This run uses the ASAP7 PDK with modified .lib files. The gates' delay, capacitance and power values were changed, so the results differ from those of the original ASAP7. The other PDK files (.lef, .gds, wire RC) are unchanged.

===== src/rtl/tron_pkg.sv =====
// Shared tron constants: directions, screen limits, player start words and the
// 18-bit player word layout {alive, dir[1:0], x[7:0], y[6:0]}.
package tron_pkg;

    localparam logic [1:0] DIR_UP    = 2'd0;
    localparam logic [1:0] DIR_RIGHT = 2'd1;
    localparam logic [1:0] DIR_DOWN  = 2'd2;
    localparam logic [1:0] DIR_LEFT  = 2'd3;

    localparam int SCR_X_MAX = 159;
    localparam int SCR_Y_MAX = 119;

    localparam int PW_W       = 18;
    localparam int PW_ALIVE   = 17;
    localparam int PW_DIR_LSB = 15;
    localparam int PW_X_LSB   = 7;
    localparam int PW_Y_LSB   = 0;

    // Start words carry alive=0; a round start sets the alive bit.
    localparam logic [PW_W-1:0] P1_START = {1'b0, DIR_RIGHT, 8'd20,  7'd60};
    localparam logic [PW_W-1:0] P2_START = {1'b0, DIR_LEFT,  8'd139, 7'd60};
    localparam logic [PW_W-1:0] P3_START = {1'b0, DIR_DOWN,  8'd80,  7'd10};
    localparam logic [PW_W-1:0] P4_START = {1'b0, DIR_UP,    8'd80,  7'd109};

    typedef enum logic [3:0] {
        S_IDLE, S_INIT, S_RUN, S_MOVE0, S_MOVE1, S_MOVE2, S_MOVE3, S_CHECK, S_OVER
    } mover_state_e;

endpackage


===== src/rtl/rate_divider.sv =====
// Free-running modulo-DIV counter; pulse is high in the cycle the count is DIV-1.
module rate_divider #(
    parameter int DIV = 833333
) (
    input  logic CLOCK_50,
    input  logic resetn,
    input  logic clear,
    output logic pulse
);
    localparam int CW = (DIV > 1) ? $clog2(DIV) : 1;

    logic [CW-1:0] cnt_q, cnt_d;

    assign pulse = (cnt_q == CW'(DIV - 1));

    always_comb begin
        cnt_d = cnt_q + CW'(1);
        if (clear || pulse) cnt_d = '0;
    end

    always_ff @(posedge CLOCK_50 or negedge resetn) begin
        if (!resetn) cnt_q <= '0;
        else         cnt_q <= cnt_d;
    end
endmodule


===== src/rtl/player_mover.sv =====
// Owns position/heading/alive of the four players and steps them once per game tick.
// Define PLAYER_MOVER_WRAP_EN to wrap at the screen edges instead of killing.
module player_mover
    import tron_pkg::*;
#(
    parameter int TICK_DIV = 833333,
    parameter int X_MAX    = SCR_X_MAX,
    parameter int Y_MAX    = SCR_Y_MAX
) (
    input  logic        CLOCK_50,
    input  logic        resetn,
    input  logic [4:0]  KEY_PRESSED,
    input  logic        start,
    output logic [17:0] p1,
    output logic [17:0] p2,
    output logic [17:0] p3,
    output logic [17:0] p4,
    output logic        tick,
    output logic        game_over,
    output logic [2:0]  winner
);
`ifdef PLAYER_MOVER_WRAP_EN
    localparam bit WRAP_EN = 1'b1;
`else
    localparam bit WRAP_EN = 1'b0;
`endif
    localparam logic [7:0] XM = 8'(X_MAX);
    localparam logic [6:0] YM = 7'(Y_MAX);
    localparam logic [3:0][PW_W-1:0] START_W = {P4_START, P3_START, P2_START, P1_START};

    mover_state_e           state_q, state_d;
    logic                   start_q;
    logic [3:0][PW_W-1:0]   pw_q, pw_d;
    logic [3:0]             pend_vld_q, pend_vld_d;
    logic [3:0][1:0]        pend_dir_q, pend_dir_d;
    logic [2:0]             winner_q, winner_d;
    logic                   div_clear, div_pulse;
    logic [3:0]             kill, alive_post;
    logic                   mv_en;
    logic [1:0]             mv, hd;

    function automatic logic [PW_W-1:0] next_pos(input logic [PW_W-1:0] w, input logic [1:0] d);
        logic [PW_W-1:0] r;
        logic [7:0]      x;
        logic [6:0]      y;
        logic            wall;
        x = w[PW_X_LSB +: 8];
        y = w[PW_Y_LSB +: 7];
        case (d)
            DIR_UP:    begin wall = (y == '0); y = wall ? YM : y - 7'd1; end
            DIR_RIGHT: begin wall = (x == XM); x = wall ? '0 : x + 8'd1; end
            DIR_DOWN:  begin wall = (y == YM); y = wall ? '0 : y + 7'd1; end
            default:   begin wall = (x == '0); x = wall ? XM : x - 8'd1; end
        endcase
        if (wall && !WRAP_EN) begin
            // Killed in place: keep the old position, record the attempted heading.
            r = w;
            r[PW_ALIVE] = 1'b0;
            r[PW_DIR_LSB +: 2] = d;
        end else begin
            r = {1'b1, d, x, y};
        end
        return r;
    endfunction

    rate_divider #(.DIV(TICK_DIV)) u_div (
        .CLOCK_50 (CLOCK_50),
        .resetn   (resetn),
        .clear    (div_clear),
        .pulse    (div_pulse)
    );

    // The divider keeps running through the move pass so ticks stay TICK_DIV apart.
    assign div_clear = (state_q == S_IDLE) || (state_q == S_INIT) || (state_q == S_OVER);
    assign tick      = div_pulse && (state_q == S_RUN);
    assign game_over = (state_q == S_OVER);
    assign winner    = winner_q;
    assign p1        = pw_q[0];
    assign p2        = pw_q[1];
    assign p3        = pw_q[2];
    assign p4        = pw_q[3];

    always_comb begin
        kill       = '0;
        alive_post = '0;
        for (int i = 0; i < 4; i++) begin
            for (int j = 0; j < 4; j++) begin
                if (i != j && pw_q[i][PW_ALIVE] && pw_q[j][PW_ALIVE] &&
                    pw_q[i][PW_DIR_LSB-1:0] == pw_q[j][PW_DIR_LSB-1:0])
                    kill[i] = 1'b1;
            end
            alive_post[i] = pw_q[i][PW_ALIVE] && !kill[i];
        end
    end

    always_comb begin
        state_d    = state_q;
        pw_d       = pw_q;
        pend_vld_d = pend_vld_q;
        pend_dir_d = pend_dir_q;
        winner_d   = winner_q;
        mv_en      = 1'b0;
        mv         = 2'd0;
        hd         = 2'd0;
        case (state_q)
            S_IDLE, S_OVER: if (start && !start_q) state_d = S_INIT;
            S_INIT: begin
                for (int i = 0; i < 4; i++) begin
                    pw_d[i]           = START_W[i];
                    pw_d[i][PW_ALIVE] = 1'b1;
                end
                pend_vld_d = '0;
                winner_d   = '0;
                state_d    = S_RUN;
            end
            S_RUN:   if (div_pulse) state_d = S_MOVE0;
            S_MOVE0: begin mv_en = 1'b1; mv = 2'd0; state_d = S_MOVE1; end
            S_MOVE1: begin mv_en = 1'b1; mv = 2'd1; state_d = S_MOVE2; end
            S_MOVE2: begin mv_en = 1'b1; mv = 2'd2; state_d = S_MOVE3; end
            S_MOVE3: begin mv_en = 1'b1; mv = 2'd3; state_d = S_CHECK; end
            S_CHECK: begin
                for (int i = 0; i < 4; i++)
                    if (kill[i]) pw_d[i][PW_ALIVE] = 1'b0;
                if ($countones(alive_post) <= 1) begin
                    state_d  = S_OVER;
                    winner_d = '0;
                    for (int i = 0; i < 4; i++)
                        if (alive_post[i]) winner_d = 3'(i + 1);
                end else begin
                    state_d = S_RUN;
                end
            end
            default: state_d = S_IDLE;
        endcase

        if (mv_en) begin
            if (pw_q[mv][PW_ALIVE]) begin
                hd = pw_q[mv][PW_DIR_LSB +: 2];
                // XOR with 2'b10 gives the opposite heading; a U-turn request is dropped.
                if (pend_vld_q[mv] && pend_dir_q[mv] != (hd ^ 2'b10)) hd = pend_dir_q[mv];
                pw_d[mv] = next_pos(pw_q[mv], hd);
            end
            pend_vld_d[mv] = 1'b0;
        end

        // After the MOVE clear, so a strobe landing in MOVEn carries to the next tick.
        if (KEY_PRESSED[4] && state_q != S_IDLE && state_q != S_OVER) begin
            pend_vld_d[KEY_PRESSED[3:2]] = 1'b1;
            pend_dir_d[KEY_PRESSED[3:2]] = KEY_PRESSED[1:0];
        end
    end

    always_ff @(posedge CLOCK_50 or negedge resetn) begin
        if (!resetn) begin
            state_q    <= S_IDLE;
            start_q    <= 1'b0;
            pw_q       <= START_W;
            pend_vld_q <= '0;
            pend_dir_q <= '0;
            winner_q   <= '0;
        end else begin
            state_q    <= state_d;
            start_q    <= start;
            pw_q       <= pw_d;
            pend_vld_q <= pend_vld_d;
            pend_dir_q <= pend_dir_d;
            winner_q   <= winner_d;
        end
    end
endmodule


===== config.mk =====
export PLATFORM = asap7
export DESIGN_NAME = player_mover
export DESIGN_NICKNAME = d
export VERILOG_FILES = /design/src/rtl/tron_pkg.sv /design/src/rtl/rate_divider.sv /design/src/rtl/player_mover.sv
export SDC_FILE = /design/constraint.sdc
export NUM_CORES = 1
export LEC_CHECK = 0
export ABC_AREA = 1
export CAP_MARGIN = 20
export CORE_MARGIN = 0.5
export CORE_UTILIZATION = 60
export CORNER = TC
export CTS_CLUSTER_SIZE = 28
export DETAILED_ROUTE_END_ITERATION = 10
export DONT_BUFFER_PORTS = 1
export PLACE_DENSITY = 0.84
export SYNTH_ARGS = -nofsm -noshare
export SYNTH_HDL_FRONTEND = slang
export SYNTH_HIERARCHICAL = 1
export SYNTH_MINIMUM_KEEP_SIZE = 0
export SYNTH_SLANG_ARGS = --single-unit
export TC_NLDM_LIB_FILES = /design/modified/asap7sc7p5t_AO_RVT_TT_nldm_211120.lib /design/modified/asap7sc7p5t_INVBUF_RVT_TT_nldm_220122.lib /design/modified/asap7sc7p5t_OA_RVT_TT_nldm_211120.lib /design/modified/asap7sc7p5t_SIMPLE_RVT_TT_nldm_211120.lib /design/modified/asap7sc7p5t_SEQ_RVT_TT_nldm_220123.lib

===== constraint.sdc =====
# times in ps, capacitances in fF
create_clock -name CLOCK_50 -period 370 [get_ports CLOCK_50]
set_input_delay 37 -clock CLOCK_50 [delete_from_list [all_inputs] [get_ports CLOCK_50]]
set_output_delay 37 -clock CLOCK_50 [all_outputs]
set_load 5 [all_outputs]

===== asap7_excerpts/config.mk =====
# Some lines of asap7/config.mk
# The design's config.mk overrides what is set with ?=.
export DONT_USE_CELLS          = *x1p*_ASAP7* *xp*_ASAP7*
export DONT_USE_CELLS          += SDF* ICG*
export IO_PLACER_H             ?= M4
export IO_PLACER_V             ?= M5
export MIN_ROUTING_LAYER       ?= M2
export MIN_CLK_ROUTING_LAYER   ?= M4
export MAX_ROUTING_LAYER       ?= M7

===== asap7_excerpts/tech.lef =====
# Some lines of asap7/lef/asap7_tech_1x_201209.lef
LAYER M1
  TYPE ROUTING ;
  DIRECTION VERTICAL ;
  PITCH 0.036 ;
  WIDTH 0.018 ;
END M1
LAYER M2
  TYPE ROUTING ;
  DIRECTION HORIZONTAL ;
  WIDTH 0.018 ;
  PITCH 0.045 0.036 ;
END M2
LAYER M3
  TYPE ROUTING ;
  DIRECTION VERTICAL ;
  PITCH 0.036 ;
  WIDTH 0.018 ;
END M3
LAYER M4
  TYPE ROUTING ;
  DIRECTION HORIZONTAL ;
  PITCH 0.048 ;
  WIDTH 0.024 ;
END M4
LAYER M5
  TYPE ROUTING ;
  DIRECTION VERTICAL ;
  PITCH 0.048 ;
  WIDTH 0.024 ;
END M5
LAYER M6
  TYPE ROUTING ;
  DIRECTION HORIZONTAL ;
  PITCH 0.064 ;
  WIDTH 0.032 ;
END M6
LAYER M7
  TYPE ROUTING ;
  DIRECTION VERTICAL ;
  PITCH 0.064 ;
  WIDTH 0.032 ;
  TYPE ROUTING ;
  DIRECTION VERTICAL ;
END M7
# Some lines of asap7/lef/asap7sc7p5t_28_R_1x_220121a.lef
SITE asap7sc7p5t
  CLASS CORE ;
  SIZE 0.054 BY 0.270 ;
END asap7sc7p5t

===== asap7_excerpts/setRC.tcl =====
# Some lines of asap7/setRC.tcl
# Resistance in kohm and capacitance in fF, per um of wire. Final timing uses extracted values instead.
set_layer_rc -layer M2 -resistance 4.62311E-02 -capacitance 1.84542E-01
set_layer_rc -layer M3 -resistance 3.63251E-02 -capacitance 1.53955E-01
set_layer_rc -layer M4 -resistance 2.03083E-02 -capacitance 1.89434E-01
set_layer_rc -layer M5 -resistance 1.93005E-02 -capacitance 1.71593E-01
set_layer_rc -layer M6 -resistance 1.18619E-02 -capacitance 1.76146E-01
set_layer_rc -layer M7 -resistance 1.25311E-02 -capacitance 1.47030E-01
set_wire_rc -signal -resistance 3.23151E-02 -capacitance 1.73323E-01
set_wire_rc -clock -resistance 5.13971E-02 -capacitance 1.44549E-01

===== asap7_excerpts/modified/cells.lib =====
/* modified .lib: these are not the original PDK's values */
/* Excerpt of the modified library that the flow read. It holds, for a selection of cell families,
   the type with the most total area after synthesis of the first run. It also covers part of the
   worst setup path after synthesis of the first run. Some of that path's arcs have their delay
   table, with only the index points near the path's slews and loads. Of an arc's conditions, only
   those that set its delay on the path are kept. The other tables are samples, cut to their first
   index points. All files have the units and conditions of the first. Other cells, attributes and
   tables are omitted. */
/* /design/modified/asap7sc7p5t_AO_RVT_TT_nldm_211120.lib (modified) */
library (asap7sc7p5t_AO_RVT_TT_nldm_211120) {
  delay_model : table_lookup;
  capacitive_load_unit (1,ff);
  leakage_power_unit : "1pW";
  time_unit : "1ps";
  voltage_unit : "1V";
  nom_voltage : 0.7;
  lu_table_template (delay_template_7x7_x1) {
    variable_1 : input_net_transition;
    variable_2 : total_output_net_capacitance;
  }
  cell (AO21x1_ASAP7_75t_R) {
    area : 0.08748;
    leakage_power () {
      value : 215.973;
    }
    pin (Y) {
      direction : output;
      function : "(A1 * A2) + (B)";
      max_capacitance : 46.08;
      timing () {
        related_pin : "A1";
        timing_sense : positive_unate;
        timing_type : combinational;
        cell_rise (delay_template_7x7_x1) {
          index_1 ("5, 10");
          index_2 ("0.72, 1.44");
          values ( \
            "14.6408, 17.5144", \
            "15.6136, 18.4858" \
          );
        }
      }
    }
    pin (A1) {
      direction : input;
      capacitance : 0.611627;
      rise_capacitance : 0.611627;
      fall_capacitance : 0.602227;
    }
    pin (A2) {
      direction : input;
      capacitance : 0.627022;
      rise_capacitance : 0.627022;
      fall_capacitance : 0.626571;
    }
    pin (B) {
      direction : input;
      capacitance : 0.627811;
      rise_capacitance : 0.620961;
      fall_capacitance : 0.627811;
    }
  }
}
/* /design/modified/asap7sc7p5t_INVBUF_RVT_TT_nldm_220122.lib (modified) */
library (asap7sc7p5t_INVBUF_RVT_TT_nldm_211120) {
  lu_table_template (delay_template_7x7_x1) {
    variable_1 : input_net_transition;
    variable_2 : total_output_net_capacitance;
  }
  cell (BUFx12f_ASAP7_75t_R) {
    area : 0.26244;
    pin (Y) {
      direction : output;
      function : "A";
      max_capacitance : 368.64;
      timing () {
        related_pin : "A";
        timing_sense : positive_unate;
        timing_type : combinational;
        cell_fall (delay_template_7x7_x1) {
          index_1 ("5, 10, 20");
          index_2 ("5.76, 11.52, 23.04, 46.08");
          values ( \
            "10.2395, 11.7266, 14.2073, 18.6064", \
            "11.4165, 12.9076, 15.4005, 19.8025", \
            "13.6222, 15.1078, 17.5835, 21.988" \
          );
        }
      }
    }
    pin (A) {
      direction : input;
      capacitance : 2.36631;
      rise_capacitance : 2.36631;
      fall_capacitance : 2.36482;
    }
  }
  cell (BUFx2_ASAP7_75t_R) {
    area : 0.0729;
    leakage_power () {
      value : 244.203;
    }
    pin (Y) {
      direction : output;
      function : "A";
      max_capacitance : 92.16;
    }
    pin (A) {
      direction : input;
      capacitance : 0.539622;
      rise_capacitance : 0.539622;
      fall_capacitance : 0.539572;
    }
  }
  cell (INVx1_ASAP7_75t_R) {
    area : 0.04374;
    leakage_power () {
      value : 42.9734;
    }
    pin (Y) {
      direction : output;
      function : "!A";
      max_capacitance : 46.08;
    }
    pin (A) {
      direction : input;
      capacitance : 0.663323;
      rise_capacitance : 0.663323;
      fall_capacitance : 0.663022;
    }
  }
  cell (INVx4_ASAP7_75t_R) {
    area : 0.08748;
    pin (Y) {
      direction : output;
      function : "!A";
      max_capacitance : 184.32;
      timing () {
        related_pin : "A";
        timing_sense : negative_unate;
        timing_type : combinational;
        cell_fall (delay_template_7x7_x1) {
          index_1 ("20, 40, 80");
          index_2 ("2.88, 5.76");
          values ( \
            "8.33118, 11.2325", \
            "10.9113, 14.9683", \
            "14.2044, 19.8197" \
          );
        }
      }
    }
    pin (A) {
      direction : input;
      capacitance : 2.5;
      rise_capacitance : 2.49963;
      fall_capacitance : 2.5;
    }
  }
}
/* /design/modified/asap7sc7p5t_OA_RVT_TT_nldm_211120.lib (modified) */
library (asap7sc7p5t_OA_RVT_TT_nldm_211120) {
  lu_table_template (delay_template_7x7_x1) {
    variable_1 : input_net_transition;
    variable_2 : total_output_net_capacitance;
  }
  cell (OAI21x1_ASAP7_75t_R) {
    area : 0.11664;
    leakage_power () {
      value : 168.102;
    }
    pin (Y) {
      direction : output;
      function : "(!A1 * !A2) + (!B)";
      max_capacitance : 46.08;
      timing () {
        related_pin : "B";
        timing_sense : negative_unate;
        timing_type : combinational;
        when : "(!A1 * A2)";
        cell_rise (delay_template_7x7_x1) {
          index_1 ("5, 10");
          index_2 ("0.72, 1.44, 2.88");
          values ( \
            "3.53021, 4.42898, 6.21468", \
            "4.56152, 5.53522, 7.28472" \
          );
        }
      }
    }
    pin (A1) {
      direction : input;
      capacitance : 1.1124;
      rise_capacitance : 1.1124;
      fall_capacitance : 1.09705;
    }
    pin (A2) {
      direction : input;
      capacitance : 0.952497;
      rise_capacitance : 0.952497;
      fall_capacitance : 0.952422;
    }
    pin (B) {
      direction : input;
      capacitance : 1.25069;
      rise_capacitance : 1.24855;
      fall_capacitance : 1.25069;
    }
  }
}
/* /design/modified/asap7sc7p5t_SIMPLE_RVT_TT_nldm_211120.lib (modified) */
library (asap7sc7p5t_SIMPLE_RVT_TT_nldm_211120) {
  lu_table_template (delay_template_7x7_x1) {
    variable_1 : input_net_transition;
    variable_2 : total_output_net_capacitance;
  }
  power_lut_template (power_template_7x7_x1) {
    variable_1 : input_transition_time;
    variable_2 : total_output_net_capacitance;
  }
  cell (AND3x1_ASAP7_75t_R) {
    area : 0.08748;
    leakage_power () {
      value : 161.216;
    }
    pin (Y) {
      direction : output;
      function : "(A * B * C)";
      max_capacitance : 46.08;
    }
    pin (A) {
      direction : input;
      capacitance : 0.583857;
      rise_capacitance : 0.583211;
      fall_capacitance : 0.583857;
    }
    pin (B) {
      direction : input;
      capacitance : 0.547485;
      rise_capacitance : 0.547485;
      fall_capacitance : 0.53569;
    }
    pin (C) {
      direction : input;
      capacitance : 0.546767;
      rise_capacitance : 0.546767;
      fall_capacitance : 0.533884;
    }
  }
  cell (AND4x2_ASAP7_75t_R) {
    area : 0.11664;
    pin (Y) {
      direction : output;
      function : "(A * B * C * D)";
      max_capacitance : 92.16;
      timing () {
        related_pin : "C";
        timing_sense : positive_unate;
        timing_type : combinational;
        cell_rise (delay_template_7x7_x1) {
          index_1 ("5, 10, 20, 40");
          index_2 ("1.44, 2.88");
          values ( \
            "21.5784, 24.472", \
            "22.2396, 25.1235", \
            "23.3558, 26.2462", \
            "25.5016, 28.3863" \
          );
        }
      }
    }
    pin (A) {
      direction : input;
      capacitance : 0.588161;
      rise_capacitance : 0.587203;
      fall_capacitance : 0.588161;
    }
    pin (B) {
      direction : input;
      capacitance : 0.545643;
      rise_capacitance : 0.545643;
      fall_capacitance : 0.53482;
    }
    pin (C) {
      direction : input;
      capacitance : 0.543196;
      rise_capacitance : 0.543196;
      fall_capacitance : 0.53107;
    }
    pin (D) {
      direction : input;
      capacitance : 0.560158;
      rise_capacitance : 0.560158;
      fall_capacitance : 0.547597;
    }
  }
  cell (NAND2x1_ASAP7_75t_R) {
    area : 0.08748;
    leakage_power () {
      value : 116.781;
    }
    pin (Y) {
      direction : output;
      function : "(!A) + (!B)";
      max_capacitance : 46.08;
      internal_power () {
        related_pin : "B";
        rise_power (power_template_7x7_x1) {
          index_1 ("5, 10");
          index_2 ("0.72, 1.44");
          values ( \
            "0.164811, 0.171367", \
            "0.158327, 0.163464" \
          );
        }
      }
    }
    pin (A) {
      direction : input;
      capacitance : 1.15851;
      rise_capacitance : 1.15851;
      fall_capacitance : 1.11615;
    }
    pin (B) {
      direction : input;
      capacitance : 1.15869;
      rise_capacitance : 1.15695;
      fall_capacitance : 1.15869;
    }
  }
  cell (NAND2x2_ASAP7_75t_R) {
    area : 0.1458;
    pin (Y) {
      direction : output;
      function : "(!A) + (!B)";
      max_capacitance : 92.16;
      timing () {
        related_pin : "A";
        timing_sense : negative_unate;
        timing_type : combinational;
        cell_fall (delay_template_7x7_x1) {
          index_1 ("5, 10, 20");
          index_2 ("1.44, 2.88, 5.76");
          values ( \
            "4.16767, 5.35214, 7.68544", \
            "4.90506, 6.10226, 8.44452", \
            "5.89344, 7.29921, 9.81534" \
          );
        }
      }
    }
    pin (A) {
      direction : input;
      capacitance : 2.2488;
      rise_capacitance : 2.2488;
      fall_capacitance : 2.16162;
    }
    pin (B) {
      direction : input;
      capacitance : 2.38624;
      rise_capacitance : 2.38462;
      fall_capacitance : 2.38624;
    }
  }
  cell (NOR2x1_ASAP7_75t_R) {
    area : 0.08748;
    leakage_power () {
      value : 91.0897;
    }
    pin (Y) {
      direction : output;
      function : "(!A * !B)";
      max_capacitance : 46.08;
    }
    pin (A) {
      direction : input;
      capacitance : 0.86117;
      rise_capacitance : 0.828819;
      fall_capacitance : 0.86117;
    }
    pin (B) {
      direction : input;
      capacitance : 0.874775;
      rise_capacitance : 0.874775;
      fall_capacitance : 0.872651;
    }
  }
  cell (NOR2x2_ASAP7_75t_R) {
    area : 0.1458;
    pin (Y) {
      direction : output;
      function : "(!A * !B)";
      max_capacitance : 92.16;
      timing () {
        related_pin : "B";
        timing_sense : negative_unate;
        timing_type : combinational;
        cell_rise (delay_template_7x7_x1) {
          index_1 ("10, 20");
          index_2 ("5.76, 11.52");
          values ( \
            "12.4952, 20.0536", \
            "14.5978, 22.2155" \
          );
        }
      }
    }
    pin (A) {
      direction : input;
      capacitance : 1.66048;
      rise_capacitance : 1.60187;
      fall_capacitance : 1.66048;
    }
    pin (B) {
      direction : input;
      capacitance : 1.76371;
      rise_capacitance : 1.76371;
      fall_capacitance : 1.75743;
    }
  }
  cell (OR3x1_ASAP7_75t_R) {
    area : 0.08748;
    leakage_power () {
      value : 105.702;
    }
    pin (Y) {
      direction : output;
      function : "(A) + (B) + (C)";
      max_capacitance : 46.08;
      timing () {
        related_pin : "A";
        timing_sense : positive_unate;
        timing_type : combinational;
        cell_rise (delay_template_7x7_x1) {
          index_1 ("5, 10, 20");
          index_2 ("0.72, 1.44");
          values ( \
            "11.7081, 14.4012", \
            "13.1828, 15.8707", \
            "15.7128, 18.4072" \
          );
        }
      }
    }
    pin (A) {
      direction : input;
      capacitance : 0.721641;
      rise_capacitance : 0.721641;
      fall_capacitance : 0.719083;
    }
    pin (B) {
      direction : input;
      capacitance : 0.674736;
      rise_capacitance : 0.660926;
      fall_capacitance : 0.674736;
    }
    pin (C) {
      direction : input;
      capacitance : 0.675085;
      rise_capacitance : 0.659987;
      fall_capacitance : 0.675085;
    }
  }
  cell (TIEHIx1_ASAP7_75t_R) {
    area : 0.04374;
    leakage_power () {
      value : 1.01713;
    }
    pin (H) {
      direction : output;
      function : "1";
    }
  }
  cell (XNOR2x2_ASAP7_75t_R) {
    area : 0.16038;
    leakage_power () {
      value : 248.364;
    }
    pin (Y) {
      direction : output;
      function : "(A * B) + (!A * !B)";
      max_capacitance : 92.16;
      timing () {
        related_pin : "A";
        timing_sense : positive_unate;
        timing_type : combinational;
        when : "B";
        cell_rise (delay_template_7x7_x1) {
          index_1 ("5, 10");
          index_2 ("1.44, 2.88, 5.76");
          values ( \
            "11.3955, 13.3186, 16.6213", \
            "11.9963, 13.9192, 17.2225" \
          );
        }
      }
      internal_power () {
        related_pin : "B";
        when : "!A";
        rise_power (power_template_7x7_x1) {
          index_1 ("5, 10, 20");
          index_2 ("1.44, 2.88, 5.76");
          values ( \
            "0.391753, 0.398023, 0.404185", \
            "0.388586, 0.394596, 0.400532", \
            "0.383922, 0.389932, 0.396206" \
          );
        }
      }
    }
    pin (A) {
      direction : input;
      capacitance : 0.943475;
      rise_capacitance : 0.939341;
      fall_capacitance : 0.943475;
    }
    pin (B) {
      direction : input;
      capacitance : 0.912138;
      rise_capacitance : 0.912138;
      fall_capacitance : 0.810697;
    }
  }
}
/* /design/modified/asap7sc7p5t_SEQ_RVT_TT_nldm_220123.lib (modified) */
library (asap7sc7p5t_SEQ_RVT_TT_nldm_220123) {
  lu_table_template (delay_template_7x7) {
    variable_1 : input_net_transition;
    variable_2 : total_output_net_capacitance;
  }
  power_lut_template (passive_power_template_7x1) {
    variable_1 : input_transition_time;
  }
  cell (DFFASRHQNx1_ASAP7_75t_R) {
    area : 0.37908;
    leakage_power () {
      value : 409.748;
    }
    pin (QN) {
      direction : output;
      function : "IQN";
      max_capacitance : 46.08;
      timing () {
        related_pin : "CLK";
        timing_sense : non_unate;
        timing_type : rising_edge;
        cell_rise (delay_template_7x7) {
          index_1 ("5, 10");
          index_2 ("5.76, 11.52");
          values ( \
            "60.1226, 78.5741", \
            "61.4372, 79.8889" \
          );
        }
      }
    }
    pin (CLK) {
      direction : input;
      capacitance : 0.55085;
      rise_capacitance : 0.55085;
      fall_capacitance : 0.548704;
      internal_power () {
        when : "(!D * !RESETN * !SETN * !QN)";
        rise_power (passive_power_template_7x1) {
          index_1 ("5, 10");
          values ( \
            "0.19225, 0.190158" \
          );
        }
      }
    }
    pin (D) {
      direction : input;
      capacitance : 0.668398;
      rise_capacitance : 0.668398;
      fall_capacitance : 0.664918;
    }
    pin (RESETN) {
      direction : input;
      capacitance : 0.88035;
      rise_capacitance : 0.88035;
      fall_capacitance : 0.877416;
    }
    pin (SETN) {
      direction : input;
      capacitance : 1.28455;
      rise_capacitance : 1.28192;
      fall_capacitance : 1.28455;
    }
    ff (IQN,IQNN) {
      clear : "!SETN";
      clocked_on : "CLK";
      next_state : "!D";
      preset : "!RESETN";
    }
  }
}

(results with the modified .lib)
# Use of the excerpt's cells after synthesis of the first run
[synth_cell_usage]
columns = ["cell_type", "n", "total_area_um2"]
rows = [
  ["DFFASRHQNx1", 112, 42.457],
  ["XNOR2x2", 91, 14.595],
  ["NAND2x1", 160, 13.997],
  ["OAI21x1", 109, 12.714],
  ["INVx1", 149, 6.517],
  ["NOR2x1", 73, 6.386],
  ["NOR2x2", 38, 5.540],
  ["AO21x1", 36, 3.149],
  ["BUFx2", 41, 2.989],
  ["AND3x1", 33, 2.887],
  ["NAND2x2", 17, 2.479],
  ["BUFx12f", 8, 2.100],
  ["INVx4", 2, 0.175],
  ["OR3x1", 2, 0.175],
  ["AND4x2", 1, 0.117],
  ["TIEHIx1", 2, 0.087],
  ["types not in the excerpt (26)", 210, 28.066],
  ["total", 1084, 144.429],
]

# Worst setup path after synthesis of the first run, arc by arc
# No wires, ideal clock.
[synth_path_start]
path_kind = "register to register"
launch_clk_at_ps = 0.0
[synth_arcs]
columns = ["cell_type", "pins", "edge_in_out", "input_transition_ps", "fanout", "load_fF", "arc_delay_ps", "out_arrival_ps"]
rows = [
  ["DFFASRHQNx1", "CLK->QN", "rise->rise", 0.0, 5, 7.53, 64.5, 64.5],
  ["INVx4", "A->Y", "rise->fall", 59.1, 3, 3.41, 13.4, 77.8],
  ["NOR2x2", "B->Y", "fall->rise", 15.3, 6, 5.97, 13.9, 91.7],
  ["OAI21x1", "B->Y", "rise->fall", 20.8, 1, 2.36, 10.8, 102.5],
  ["BUFx12f", "A->Y", "fall->fall", 13.2, 10, 14.81, 14.3, 116.9],
  ["BUFx12f", "A->Y", "fall->fall", 9.0, 10, 12.16, 12.8, 129.7],
  ["OAI21x1", "B->Y", "fall->rise", 8.0, 1, 2.25, 6.1, 135.8],
  ["NAND2x2", "A->Y", "rise->fall", 16.4, 3, 3.49, 7.4, 143.2],
  ["INVx2", "A->Y", "fall->rise", 9.0, 4, 3.57, 10.5, 153.7],
  ["AND4x2", "C->Y", "rise->rise", 15.1, 3, 2.73, 25.4, 179.1],
  ["NAND2x1", "B->Y", "rise->fall", 13.9, 3, 2.72, 8.5, 187.6],
  ["OAI21x1", "A2->Y", "fall->rise", 11.7, 3, 3.27, 13.3, 200.9],
  ["OAI21x1", "B->Y", "rise->fall", 23.5, 1, 2.36, 11.2, 212.1],
  ["BUFx12f", "A->Y", "fall->fall", 13.6, 10, 18.20, 15.1, 227.2],
  ["BUFx12f", "A->Y", "fall->fall", 10.4, 10, 11.43, 13.0, 240.2],
  ["NAND2x2", "B->Y", "fall->rise", 7.7, 1, 1.25, 5.1, 245.3],
  ["OAI21x1", "B->Y", "rise->fall", 7.5, 2, 2.14, 7.9, 253.2],
  ["OAI22x1", "A1->Y", "fall->rise", 12.7, 1, 0.67, 7.2, 260.4],
]
[synth_path_end]
arrival_time_ps = 260.4
t_required_ps = 351.2
slack_ps = 90.8

(results with the modified .lib)
==> metrics.csv, run 1 <==
stage,metric,value,unit
run_status,status,"finished, final reports clean",
timing,worst clock skew,5.908,ps
route,final antenna-violating net count,0,
die,Std-Cell Rows,57,
timing,final worst path period need,337.5,ps
global_route,M4 Use GR,4.519,%
timing,RSZ-0062 raised after global routing,false,
global_route,GRT Overall Usage,13.76,%
critical_path,Worst setup EP type,flop,
synth,post-synth top area share,29.40,%
clocking,TritonCTS Buffers,9,
global_route,grt M2 use,33.17,%
clocking,Clock transition at path regs,27,ps
placement,placed insts,1267,
die,Core Region,237.7,um^2
critical_path,CP most frequent cell,NAND2x1,
timing,# setup viols final,0,
layout,fillers,1192,
critical_path,worst r2r src,state_q[0],
die,# IOs,85,
worst_hold_path,Hold Crit Depth,2,
critical_path,R2R Setup Slk,32,ps
synth,Yosys top cell by area,DFFASRHQNx1,
timing,ratio of final minimum period to clock period,91.22,%
synth,register area share after synthesis,29.40,%
timing,final hold vios,0,
critical_path,CP Max Fanout,19,
synth,post-synthesis sequential element count,112,
global_route,largest net degree at the start of global routing,113,
timing,Rel. slew slack,18.74,%
layout,Post-layout nets,1186,
route,Residual DRC,0,
critical_path,Worst path slowest cell,DFFASRHQNx1,
die,chip height,16.52,um
synth,ranking of synthesized cells by area,"DFFASRHQNx1, XNOR2x2, NAND2x1",
global_route,global route hottest layer,M2,
global_route,first-pass GRT wire length,4.603,mm
route,DR pass1 iterations,4,
worst_hold_path,Worst Hold End,pend_dir_q[3],
synth,"FFs w/ async S/R, synth",100.0,%
timing,Slew @ Worst Pin,260.0,ps
worst_hold_path,Hold Path Class,in2reg,
critical_path,Worst path max stage delay,79,ps
clocking,Clock Latency Late Sink,46,ps
die,DIE WIDTH,16.52,um
synth,Cells after Synth,1084,
clocking,Setup Buffers After CTS,0,
layout,synth-to-layout area growth,5.492,%
global_route,vias in the first global route,8488,
synth,"Avg Cell Area, Syn",0.1332,um^2
critical_path,Buf/Inv on CP,3,
route,iteration-0 DRC count of the detailed router,204,
critical_path,Worst Path Arrival,368,ps
placement,HPWL after detailed placement,2.314,mm
timing,Fmax,2963,MHz
clocking,CTS root buf,BUFx4,
synth,cell area after synthesis,144.4,um^2
layout,share of post-route cells with drive strength above 1,25.44,%
clocking,TritonCTS clock tree,done,
die,initial core utilization,60.77,%
route,routed length per placed instance,2.363,um
critical_path,reg2reg path depth,15,
route,WL final,3.065,mm
critical_path,cell family with most CP delay,simple AND/OR/NAND/NOR gates,
placement,gpl congestion,0.6081,
clocking,Bufs on Longest Clock Path,2,
critical_path,CP Cell Sequence,INVx3 > NOR2x2 > OAI21x1 > BUFx6f > OAI21x1 > NAND2x1 > NOR2x1 > NOR2x2 > BUFx3 > NOR2x2 > NAND2x1 > NAND2x1 > NAND2x1 > AOI21x1 > OAI21x1,
layout,"non-filler cells, final",1297,
clocking,# clock sinks,112,
global_route,M3 usage,27.13,%
die,Die Area,272.7,um^2
layout,ant diodes,0,
critical_path,CP Launch Type,flop,
global_route,Overflow after GRT,0,
clocking,CTS H-tree depth,3,
critical_path,Critical Path RT,401,ps
job,MaxCap Viol Count,0,
synth,Ys Warns,33,
timing,setup TNS,0,ps
synth,most common cell in the synthesized netlist,NAND2x1,
placement,I/O Buffers,0,
worst_hold_path,Hold Path Origin,KEY_PRESSED[1],
route,DR vias,9682,
synth,Synth Flop Type,DFFASRHQNx1,
synth,Synth top cells by count,"NAND2x1, INVx1, DFFASRHQNx1, OAI21x1, XNOR2x2",
critical_path,critical path type,reg2reg,
critical_path,r2r endpoint,p3[6],
timing,Final Max Slew Viols,0,
route,vias per cell,7.465,
synth,"Distinct cells, synth",42,
-- what timing repair did --
| action | CTS | global route |
|---|---|---|
| endpoints found under the setup margin | 0 | 0 |
| hold endpoints to repair | 122 | 28 |
| hold buffers | 9 | 4 |
-- layout make-up --
cell class	count	area (um^2)	share of cell area, %
Multi-Input combinational cell	746	87.83	57.65
Sequential cell	112	42.46	27.87
Inverter	163	7.538	4.947
Tie cell	112	4.899	3.215
Timing Repair Buffer	34	3.470	2.278
Tap cell	114	3.324	2.182
Clock buffer	11	1.560	1.024
Clock inverter	5	1.283	0.8421
-- logic make-up (layout without fill, tap and decap cells) --
group	count (synthesis)	count (layout)	share of synthesized area, %
AOI/OAI and AO/OA	202	202	15.98
xor gates and xnor gates	131	131	14.55
buffers and inverters	224	213	9.731
DFF	112	112	29.40
other	2	112	0.06057
and+or+nand+nor	413	413	30.28
-- layout by cell type (no fill, tap or decap), types with 3 or more instances in the layout --
| master | count |
|---|---|
| BUFx4 | 9 |
| AND4x1 | 13 |
| AND2x4 | 3 |
| NOR3x1 | 15 |
| BUFx2 | 12 |
| NAND3x1 | 32 |
| DFFASRHQNx1 | 112 |
| OAI21x1 | 109 |
| OA21x2 | 17 |
| AOI22x1 | 4 |
| OA22x2 | 4 |
| AND2x2 | 20 |
| XOR2x2 | 40 |
| XNOR2x2 | 91 |
| TIEHIx1 | 112 |
| INVx4 | 3 |
| INVx2 | 9 |
| BUFx6f | 4 |
| NAND2x1 | 160 |
| AOI21x1 | 4 |
| AO21x1 | 36 |
| NOR2x1 | 73 |
| AO32x1 | 5 |
| INVx1 | 149 |
| AND3x1 | 33 |
| BUFx3 | 16 |
| NAND2x2 | 17 |
| OAI22x1 | 19 |
| NOR2x2 | 38 |
-- through the flow --
| stage | util [%] | worst slack, ps | instance area (um^2) | hold slack, ps |
|---|---|---|---|---|
| after floorplan | - | 90.79 | 149.2 | 16.73 |
| after global placement | 62.28 | 45.28 | 148.0 | 28.99 |
| after detailed placement | 62.28 | 41.04 | 148.0 | 28.64 |
| after CTS | 63.80 | 36.46 | 151.6 | 0.9049 |
| after global routing | 64.10 | 23.48 | 152.4 | 0.4879 |
| final | 64.10 | 32.47 | 152.4 | 3.779 |
-- worst max path at each step --
stage / cells after the start / endpoint / start
2_1_floorplan: 17 / p3[4] / state_q[3]
3_3_place_gp: 15 / p3[6] / state_q[0]
3_5_place_dp: 15 / p4[6] / state_q[0]
4_1_cts: 15 / p4[6] / state_q[0]
5_1_grt: 17 / p2[5] / state_q[0]
6_report: 15 / p3[6] / state_q[0]
-- flip-flops by register name, indices dropped and copies added, names as in the netlist --
register / flops
p1: 18
p2: 18
p3: 18
p4: 18
pend_dir_q: 8
pend_vld_q: 4
start_q: 1
state_q: 4
u_div/cnt_q: 20
winner: 3
-- routing by layer --
metal,wire [um],part of all wire [%],vias up
M1,-,-,3465
M2,1031,34,5279
M3,1488,49,853
M4,457,15,85
M5,88,2.9,0
M6,0,0,0
M7,0,0,-
Power of run 1 is left out: the tool's default activity adds up to more than one toggle a clock period on the data nets, which glitch-free logic cannot reach.
==> run 2, diff against run 1 <==
- CORE_MARGIN: 0.5 -> 1
(results with the modified .lib)
==> metrics.csv, run 2 (synthesis results as in run 1) <==
stage,metric,value,unit,change
layout,multi-input logic area,87.83,um^2,unchanged
timing,ratio of final minimum period to clock period,91.24,%,was 91.22%
critical_path,worst r2r src,state_q[0],,unchanged
die,Die Area,306.8,um^2,was 272.7 um^2
critical_path,Worst path slowest cell,DFFASRHQNx1,,unchanged
die,# IOs,85,,unchanged
global_route,GRT Overall Usage,12.28,%,was 13.76%
critical_path,Worst setup EP type,flop,,unchanged
layout,share of post-route cells with drive strength above 1,25.57,%,was 25.44%
critical_path,r2r endpoint,p2[9],,was p3[6]
clocking,CTS H-tree depth,3,,unchanged
die,chip height,17.52,um,was 16.52 um
layout,"commonest non-fill, non-tap cells in the layout","NAND2x1, INVx1, DFFASRHQNx1, TIEHIx1, OAI21x1",,unchanged
critical_path,reg2reg path depth,17,,was 15
clocking,Clock transition at path regs,27,ps,about the same
placement,gpl congestion,0.5948,,was 0.6081
critical_path,Critical Path RT,402,ps,was 401 ps
worst_hold_path,Hold Path Class,in2reg,,unchanged
critical_path,cell family with most CP delay,buffers and inverters,,was simple AND/OR/NAND/NOR gates
critical_path,CP most frequent cell,OAI21x1,,was NAND2x1
timing,Hold Slack,2.438,ps,was 3.779 ps
route,vias per cell,7.299,,was 7.465
critical_path,Buf/Inv on CP,5,,was 3
timing,setup TNS,0,ps,unchanged
critical_path,CP Max Fanout,19,,unchanged
layout,Post-layout nets,1188,,was 1186
critical_path,CP Cell Sequence,INVx3 > NOR2x2 > OAI21x1 > BUFx6f > OAI21x1 > NAND2x1 > NOR2x1 > NOR2x2 > INVx5 > NOR2x2 > OAI21x1 > OAI21x1 > BUFx3 > INVx8 > NAND2x2 > OAI21x1 > OAI21x1,,was INVx3 > NOR2x2 > OAI21x1 > BUFx6f > OAI21x1 > NAND2x1 > NOR2x1 > NOR2x2 > BUFx3 > NOR2x2 > NAND2x1 > NAND2x1 > NAND2x1 > AOI21x1 > OAI21x1
clocking,TritonCTS Buffers,9,,unchanged
timing,Rel. slew slack,33.13,%,was 18.74%
layout,"commonest non-fill, non-tap cell in the layout",NAND2x1,,unchanged
route,DR pass1 iterations,4,,unchanged
global_route,first-pass GRT wire length,4.702,mm,was 4.603 mm
timing,Fmax,2962,MHz,was 2963 MHz
run_status,status,"finished, final reports clean",,unchanged
die,initial core utilization,60.77,%,unchanged
layout,register area,42.46,um^2,unchanged
die,DIE WIDTH,17.52,um,was 16.52 um
die,Core Region,237.7,um^2,unchanged
timing,Slew @ Worst Pin,214.0,ps,was 260.0 ps
timing,# setup viols final,0,,unchanged
timing,final worst path period need,337.6,ps,was 337.5 ps
route,Residual DRC,0,,unchanged
clocking,Bufs on Longest Clock Path,2,,unchanged
route,iteration-0 DRC count of the detailed router,174,,was 204
global_route,Overflow after GRT,0,,unchanged
clocking,TritonCTS clock tree,done,,unchanged
layout,ant diodes,0,,unchanged
placement,Post-Place Worst Slack,40.87,ps,was 41.04 ps
clocking,Clock Latency Late Sink,47,ps,was 46 ps
worst_hold_path,Hold Crit Depth,2,,unchanged
layout,fillers,1199,,was 1192
critical_path,critical path type,reg2reg,,unchanged
layout,max reg flops,20,,unchanged
timing,post-layout worst setup margin,32.41,ps,was 32.47 ps
critical_path,CP Launch Type,flop,,unchanged
critical_path,Worst path max stage delay,78,ps,was 79 ps
critical_path,R2R Setup Slk,32,ps,about the same
global_route,vias in the first global route,8509,,was 8488
timing,Final Max Slew Viols,0,,unchanged
layout,Biggest register,u_div/cnt_q,,unchanged
route,routed length per placed instance,2.367,um,was 2.363 um
global_route,largest net degree at the start of global routing,113,,unchanged
placement,I/O Buffers,0,,unchanged
clocking,CTS root buf,BUFx4,,unchanged
layout,synth-to-layout area growth,5.532,%,was 5.492%
clocking,# clock sinks,112,,unchanged
route,final antenna-violating net count,0,,unchanged
route,WL final,3.075,mm,was 3.065 mm
worst_hold_path,Hold Path Origin,KEY_PRESSED[0],,was KEY_PRESSED[1]
die,Std-Cell Rows,57,,unchanged
job,MaxCap Viol Count,0,,unchanged
timing,final hold vios,0,,unchanged
timing,worst clock skew,6.019,ps,was 5.908 ps
critical_path,Worst Path Arrival,369,ps,was 368 ps
timing,RSZ-0062 raised after global routing,false,,unchanged
placement,HPWL after detailed placement,2.341,mm,was 2.314 mm
worst_hold_path,Worst Hold End,pend_dir_q[0],,was pend_dir_q[3]
route,DR vias,9481,,was 9682
run 2: worst max path at each step:
stage                     from  endpoint  slack [ps]  cells past startpoint
finish              state_q[0]     p2[9]          32                     17
global route        state_q[0]     p1[5]          22                     17
CTS                 state_q[0]     p4[5]          36                     17
detailed placement  state_q[0]     p4[5]          41                     17
global placement    state_q[0]     p4[5]          45                     17
floorplan           state_q[3]     p3[4]          91                     17
run 2: cell type report:
cell class	count	area share (%)
well taps	114	2.181
tie cells	112	3.214
repair buffers	36	2.133
inverters	163	4.945
flip-flops and latches	112	27.86
multi-input cells	746	57.62
clock buffers	9	0.6026
clock inverters	7	1.444
run 2: routing by layer:
layer	global-route usage, %	up-vias	wire, um
M7	0	-	0
M2	28.56	5246	1063
M5	2.390	0	89
M4	3.785	67	392
M6	0	0	0
M1	-	3469	-
M3	25.25	699	1529
run 2: per-stage QoR:
step                      cells  area [um^2]  utilization [%]
after floorplan            1194        149.2                -
after global placement     1271        148.3            62.40
after detailed placement   1271        148.3            62.40
after CTS                  1296        152.2            64.04
after global routing       1299        152.4            64.13
final                      1299        152.4            64.13
run 2: repair_timing:
action / in CTS / in global routing
hold buffers: 9 / 3
hold endpoints to repair: 121 / 5
setup buffers: 0 / 0
run 2: worst register-to-register path, stage by stage (launching register included):
cell and delay, ps:
DFFASRHQNx1 78, INVx3 23, NOR2x2 12, OAI21x1 10, BUFx6f 16, OAI21x1 20
NAND2x1 12, NOR2x1 11, NOR2x2 20, INVx5 17, NOR2x2 13, OAI21x1 13
OAI21x1 8, BUFx3 26, INVx8 15, NAND2x2 7, OAI21x1 12, OAI21x1 10
Power of run 2 is left out for the same reason.
==> run 3, diff against run 2 <==
- CORE_ASPECT_RATIO: unset -> 0.75
(results with the modified .lib)
==> metrics.csv, run 3 (synthesis results as in run 1) <==
stage,metric,value,unit,change
run_status,status,"finished, violations left",,"was finished, final reports clean"
run_status,failing checks,max-slew violations,,
critical_path,reg2reg path depth,17,,unchanged
layout,max reg flops,20,,unchanged
timing,final hold vios,0,,unchanged
die,DIE WIDTH,19.92,um,was 17.52 um
worst_hold_path,Worst Hold End,pend_dir_q[7],,was pend_dir_q[0]
clocking,# clock sinks,112,,unchanged
clocking,TritonCTS clock tree,done,,unchanged
route,WL final,3.163,mm,was 3.075 mm
timing,# setup viols final,0,,unchanged
route,M4 wire len,522,um,was 392 um
timing,final worst path period need,341.8,ps,was 337.6 ps
die,initial core utilization,61.08,%,was 60.77%
route,vias per cell,7.594,,was 7.299
critical_path,r2r endpoint,p1[8],,was p2[9]
job,MaxCap Viol Count,0,,unchanged
critical_path,Worst path max stage delay,76,ps,was 78 ps
timing,ratio of final minimum period to clock period,92.37,%,was 91.24%
layout,ant diodes,0,,unchanged
critical_path,R2R Setup Slk,28,ps,was 32 ps
global_route,vias in the first global route,8565,,was 8509
die,Std-Cell Rows,49,,was 57
layout,share of post-route cells with drive strength above 1,25.38,%,was 25.57%
route,DR vias,9720,,was 9481
timing,Rel. slew slack,-18.66,%,was 33.13%
clocking,TritonCTS Buffers,9,,unchanged
worst_hold_path,Hold Crit Depth,2,,unchanged
critical_path,Critical Path RT,400,ps,was 402 ps
critical_path,CP startpoint,state_q[2],,was state_q[0]
route,M2 WL,1.152,mm,was 1.063 mm
global_route,largest net degree at the start of global routing,113,,unchanged
route,iteration-0 DRC count of the detailed router,180,,was 174
placement,HPWL after detailed placement,2.415,mm,was 2.341 mm
global_route,first-pass GRT wire length,4.787,mm,was 4.702 mm
route,routed length per placed instance,2.471,um,was 2.367 um
critical_path,Worst setup EP type,flop,,unchanged
timing,Final Max Slew Viols,33,,was 0
critical_path,CP Cell Sequence,INVx1 > NAND2x2 > BUFx3 > NAND2x1 > NAND3x1 > NAND2x2 > INVx2 > NAND2x1 > NOR3x1 > NAND3x1 > NAND2x1 > OAI21x1 > BUFx3 > NAND2x2 > NAND2x1 > NAND2x1 > OAI21x1,,was INVx3 > NOR2x2 > OAI21x1 > BUFx6f > OAI21x1 > NAND2x1 > NOR2x1 > NOR2x2 > INVx5 > NOR2x2 > OAI21x1 > OAI21x1 > BUFx3 > INVx8 > NAND2x2 > OAI21x1 > OAI21x1
placement,I/O Buffers,0,,unchanged
layout,synth-to-layout area growth,4.543,%,was 5.532%
clocking,# hold bufs at CTS,7,,was 9
clocking,Clock Latency Late Sink,47,ps,about the same
critical_path,CP Launch Type,flop,,unchanged
critical_path,CP most frequent cell,NAND2x1,,was OAI21x1
layout,Biggest register,u_div/cnt_q,,unchanged
worst_hold_path,Hold Path Origin,KEY_PRESSED[2],,was KEY_PRESSED[0]
die,Die Area,307.4,um^2,was 306.8 um^2
timing,Hold Slack,1.265,ps,was 2.438 ps
die,Core Region,236.5,um^2,was 237.7 um^2
die,# IOs,85,,unchanged
critical_path,critical path depth,17,,unchanged
clocking,Clock transition at path regs,29,ps,was 27 ps
route,Residual DRC,0,,unchanged
timing,RSZ-0062 raised after global routing,false,,unchanged
placement,gpl congestion,0.6233,,was 0.5948
global_route,Overflow after GRT,0,,unchanged
timing,Fmax,2926,MHz,was 2962 MHz
critical_path,Buf/Inv on CP,4,,was 5
critical_path,cell family with most CP delay,simple AND/OR/NAND/NOR gates,,was buffers and inverters
die,chip height,15.44,um,was 17.52 um
timing,worst clock skew,5.924,ps,was 6.019 ps
critical_path,critical path type,reg2reg,,unchanged
critical_path,CP Max Fanout,16,,was 19
critical_path,worst r2r src,state_q[2],,was state_q[0]
layout,Post-layout nets,1185,,was 1188
critical_path,Worst path slowest cell,DFFASRHQNx1,,unchanged
timing,Slew @ Worst Pin,379.7,ps,was 214.0 ps
layout,"commonest non-fill, non-tap cell in the layout",NAND2x1,,unchanged
clocking,Setup Buffers After CTS,0,,unchanged
layout,"commonest non-fill, non-tap cells in the layout","NAND2x1, INVx1, DFFASRHQNx1, TIEHIx1, OAI21x1",,unchanged
timing,setup TNS,0,ps,unchanged
worst_hold_path,Hold Path Class,in2reg,,unchanged
clocking,Bufs on Longest Clock Path,2,,unchanged
route,DR pass1 iterations,4,,unchanged
critical_path,Worst Path Arrival,372,ps,was 369 ps
clocking,CTS H-tree depth,3,,unchanged
route,final antenna-violating net count,0,,unchanged
route,WL M3,1.416,mm,was 1.529 mm
global_route,GRT Overall Usage,12.53,%,was 12.28%
clocking,CTS root buf,BUFx4,,unchanged
[run 3: changes by cell type in the layout (fill, tap and decap cells not counted), sizes merged]
cell	change
INV	+4
BUF	-3
CKINVDC	-4
[run 3: area by class of cell]
cell class	instances	area, um^2
clock inverters	7	1.166
multi-input cells	746	87.83
repair buffers	33	3.324
clock buffers	9	0.9185
fillers	1215	85.48
inverters	163	7.538
tie cells	112	4.899
well taps	98	2.858
flip-flops and latches	112	42.46
[run 3: layer usage]
metal / global-route usage [%] / vias up / part of all wire [%]
M6: 0 / 0 / 0
M5: 2.270 / 0 / 2.2
M4: 4.252 / 71 / 17
M2: 32.68 / 5374 / 36
M3: 22.61 / 812 / 45
M1: - / 3463 / -
M7: 0 / - / 0
[run 3: how the worst max path moves through the flow]
stage,to
2_1_floorplan,p3[4]
3_3_place_gp,p1[8]
3_5_place_dp,p1[8]
4_1_cts,p1[8]
5_1_grt,p1[8]
6_report,p1[8]
[run 3: through the flow]
stage / area, um^2 / worst slack [ps] / instances / utilization [%]
2_1_floorplan: 149.2 / 90.79 / 1194 / -
3_3_place_gp: 147.8 / 39.44 / 1254 / 62.51
3_5_place_dp: 148.1 / 34.46 / 1255 / 62.65
4_1_cts: 150.8 / 33.68 / 1278 / 63.79
5_1_grt: 151.0 / 18.61 / 1280 / 63.85
6_report: 151.0 / 28.23 / 1280 / 63.85
[run 3: worst register-to-register path, stage delays in order (launching register included)]
cell and delay (ps):
DFFASRHQNx1 76, INVx1 28, NAND2x2 20, BUFx3 29, NAND2x1 11, NAND3x1 9, NAND2x2 12, INVx2 14
NAND2x1 10, NOR3x1 13, NAND3x1 15, NAND2x1 7, OAI21x1 20, BUFx3 24, NAND2x2 10, NAND2x1 7
NAND2x1 11, OAI21x1 9
Power of run 3 is left out for the same reason.
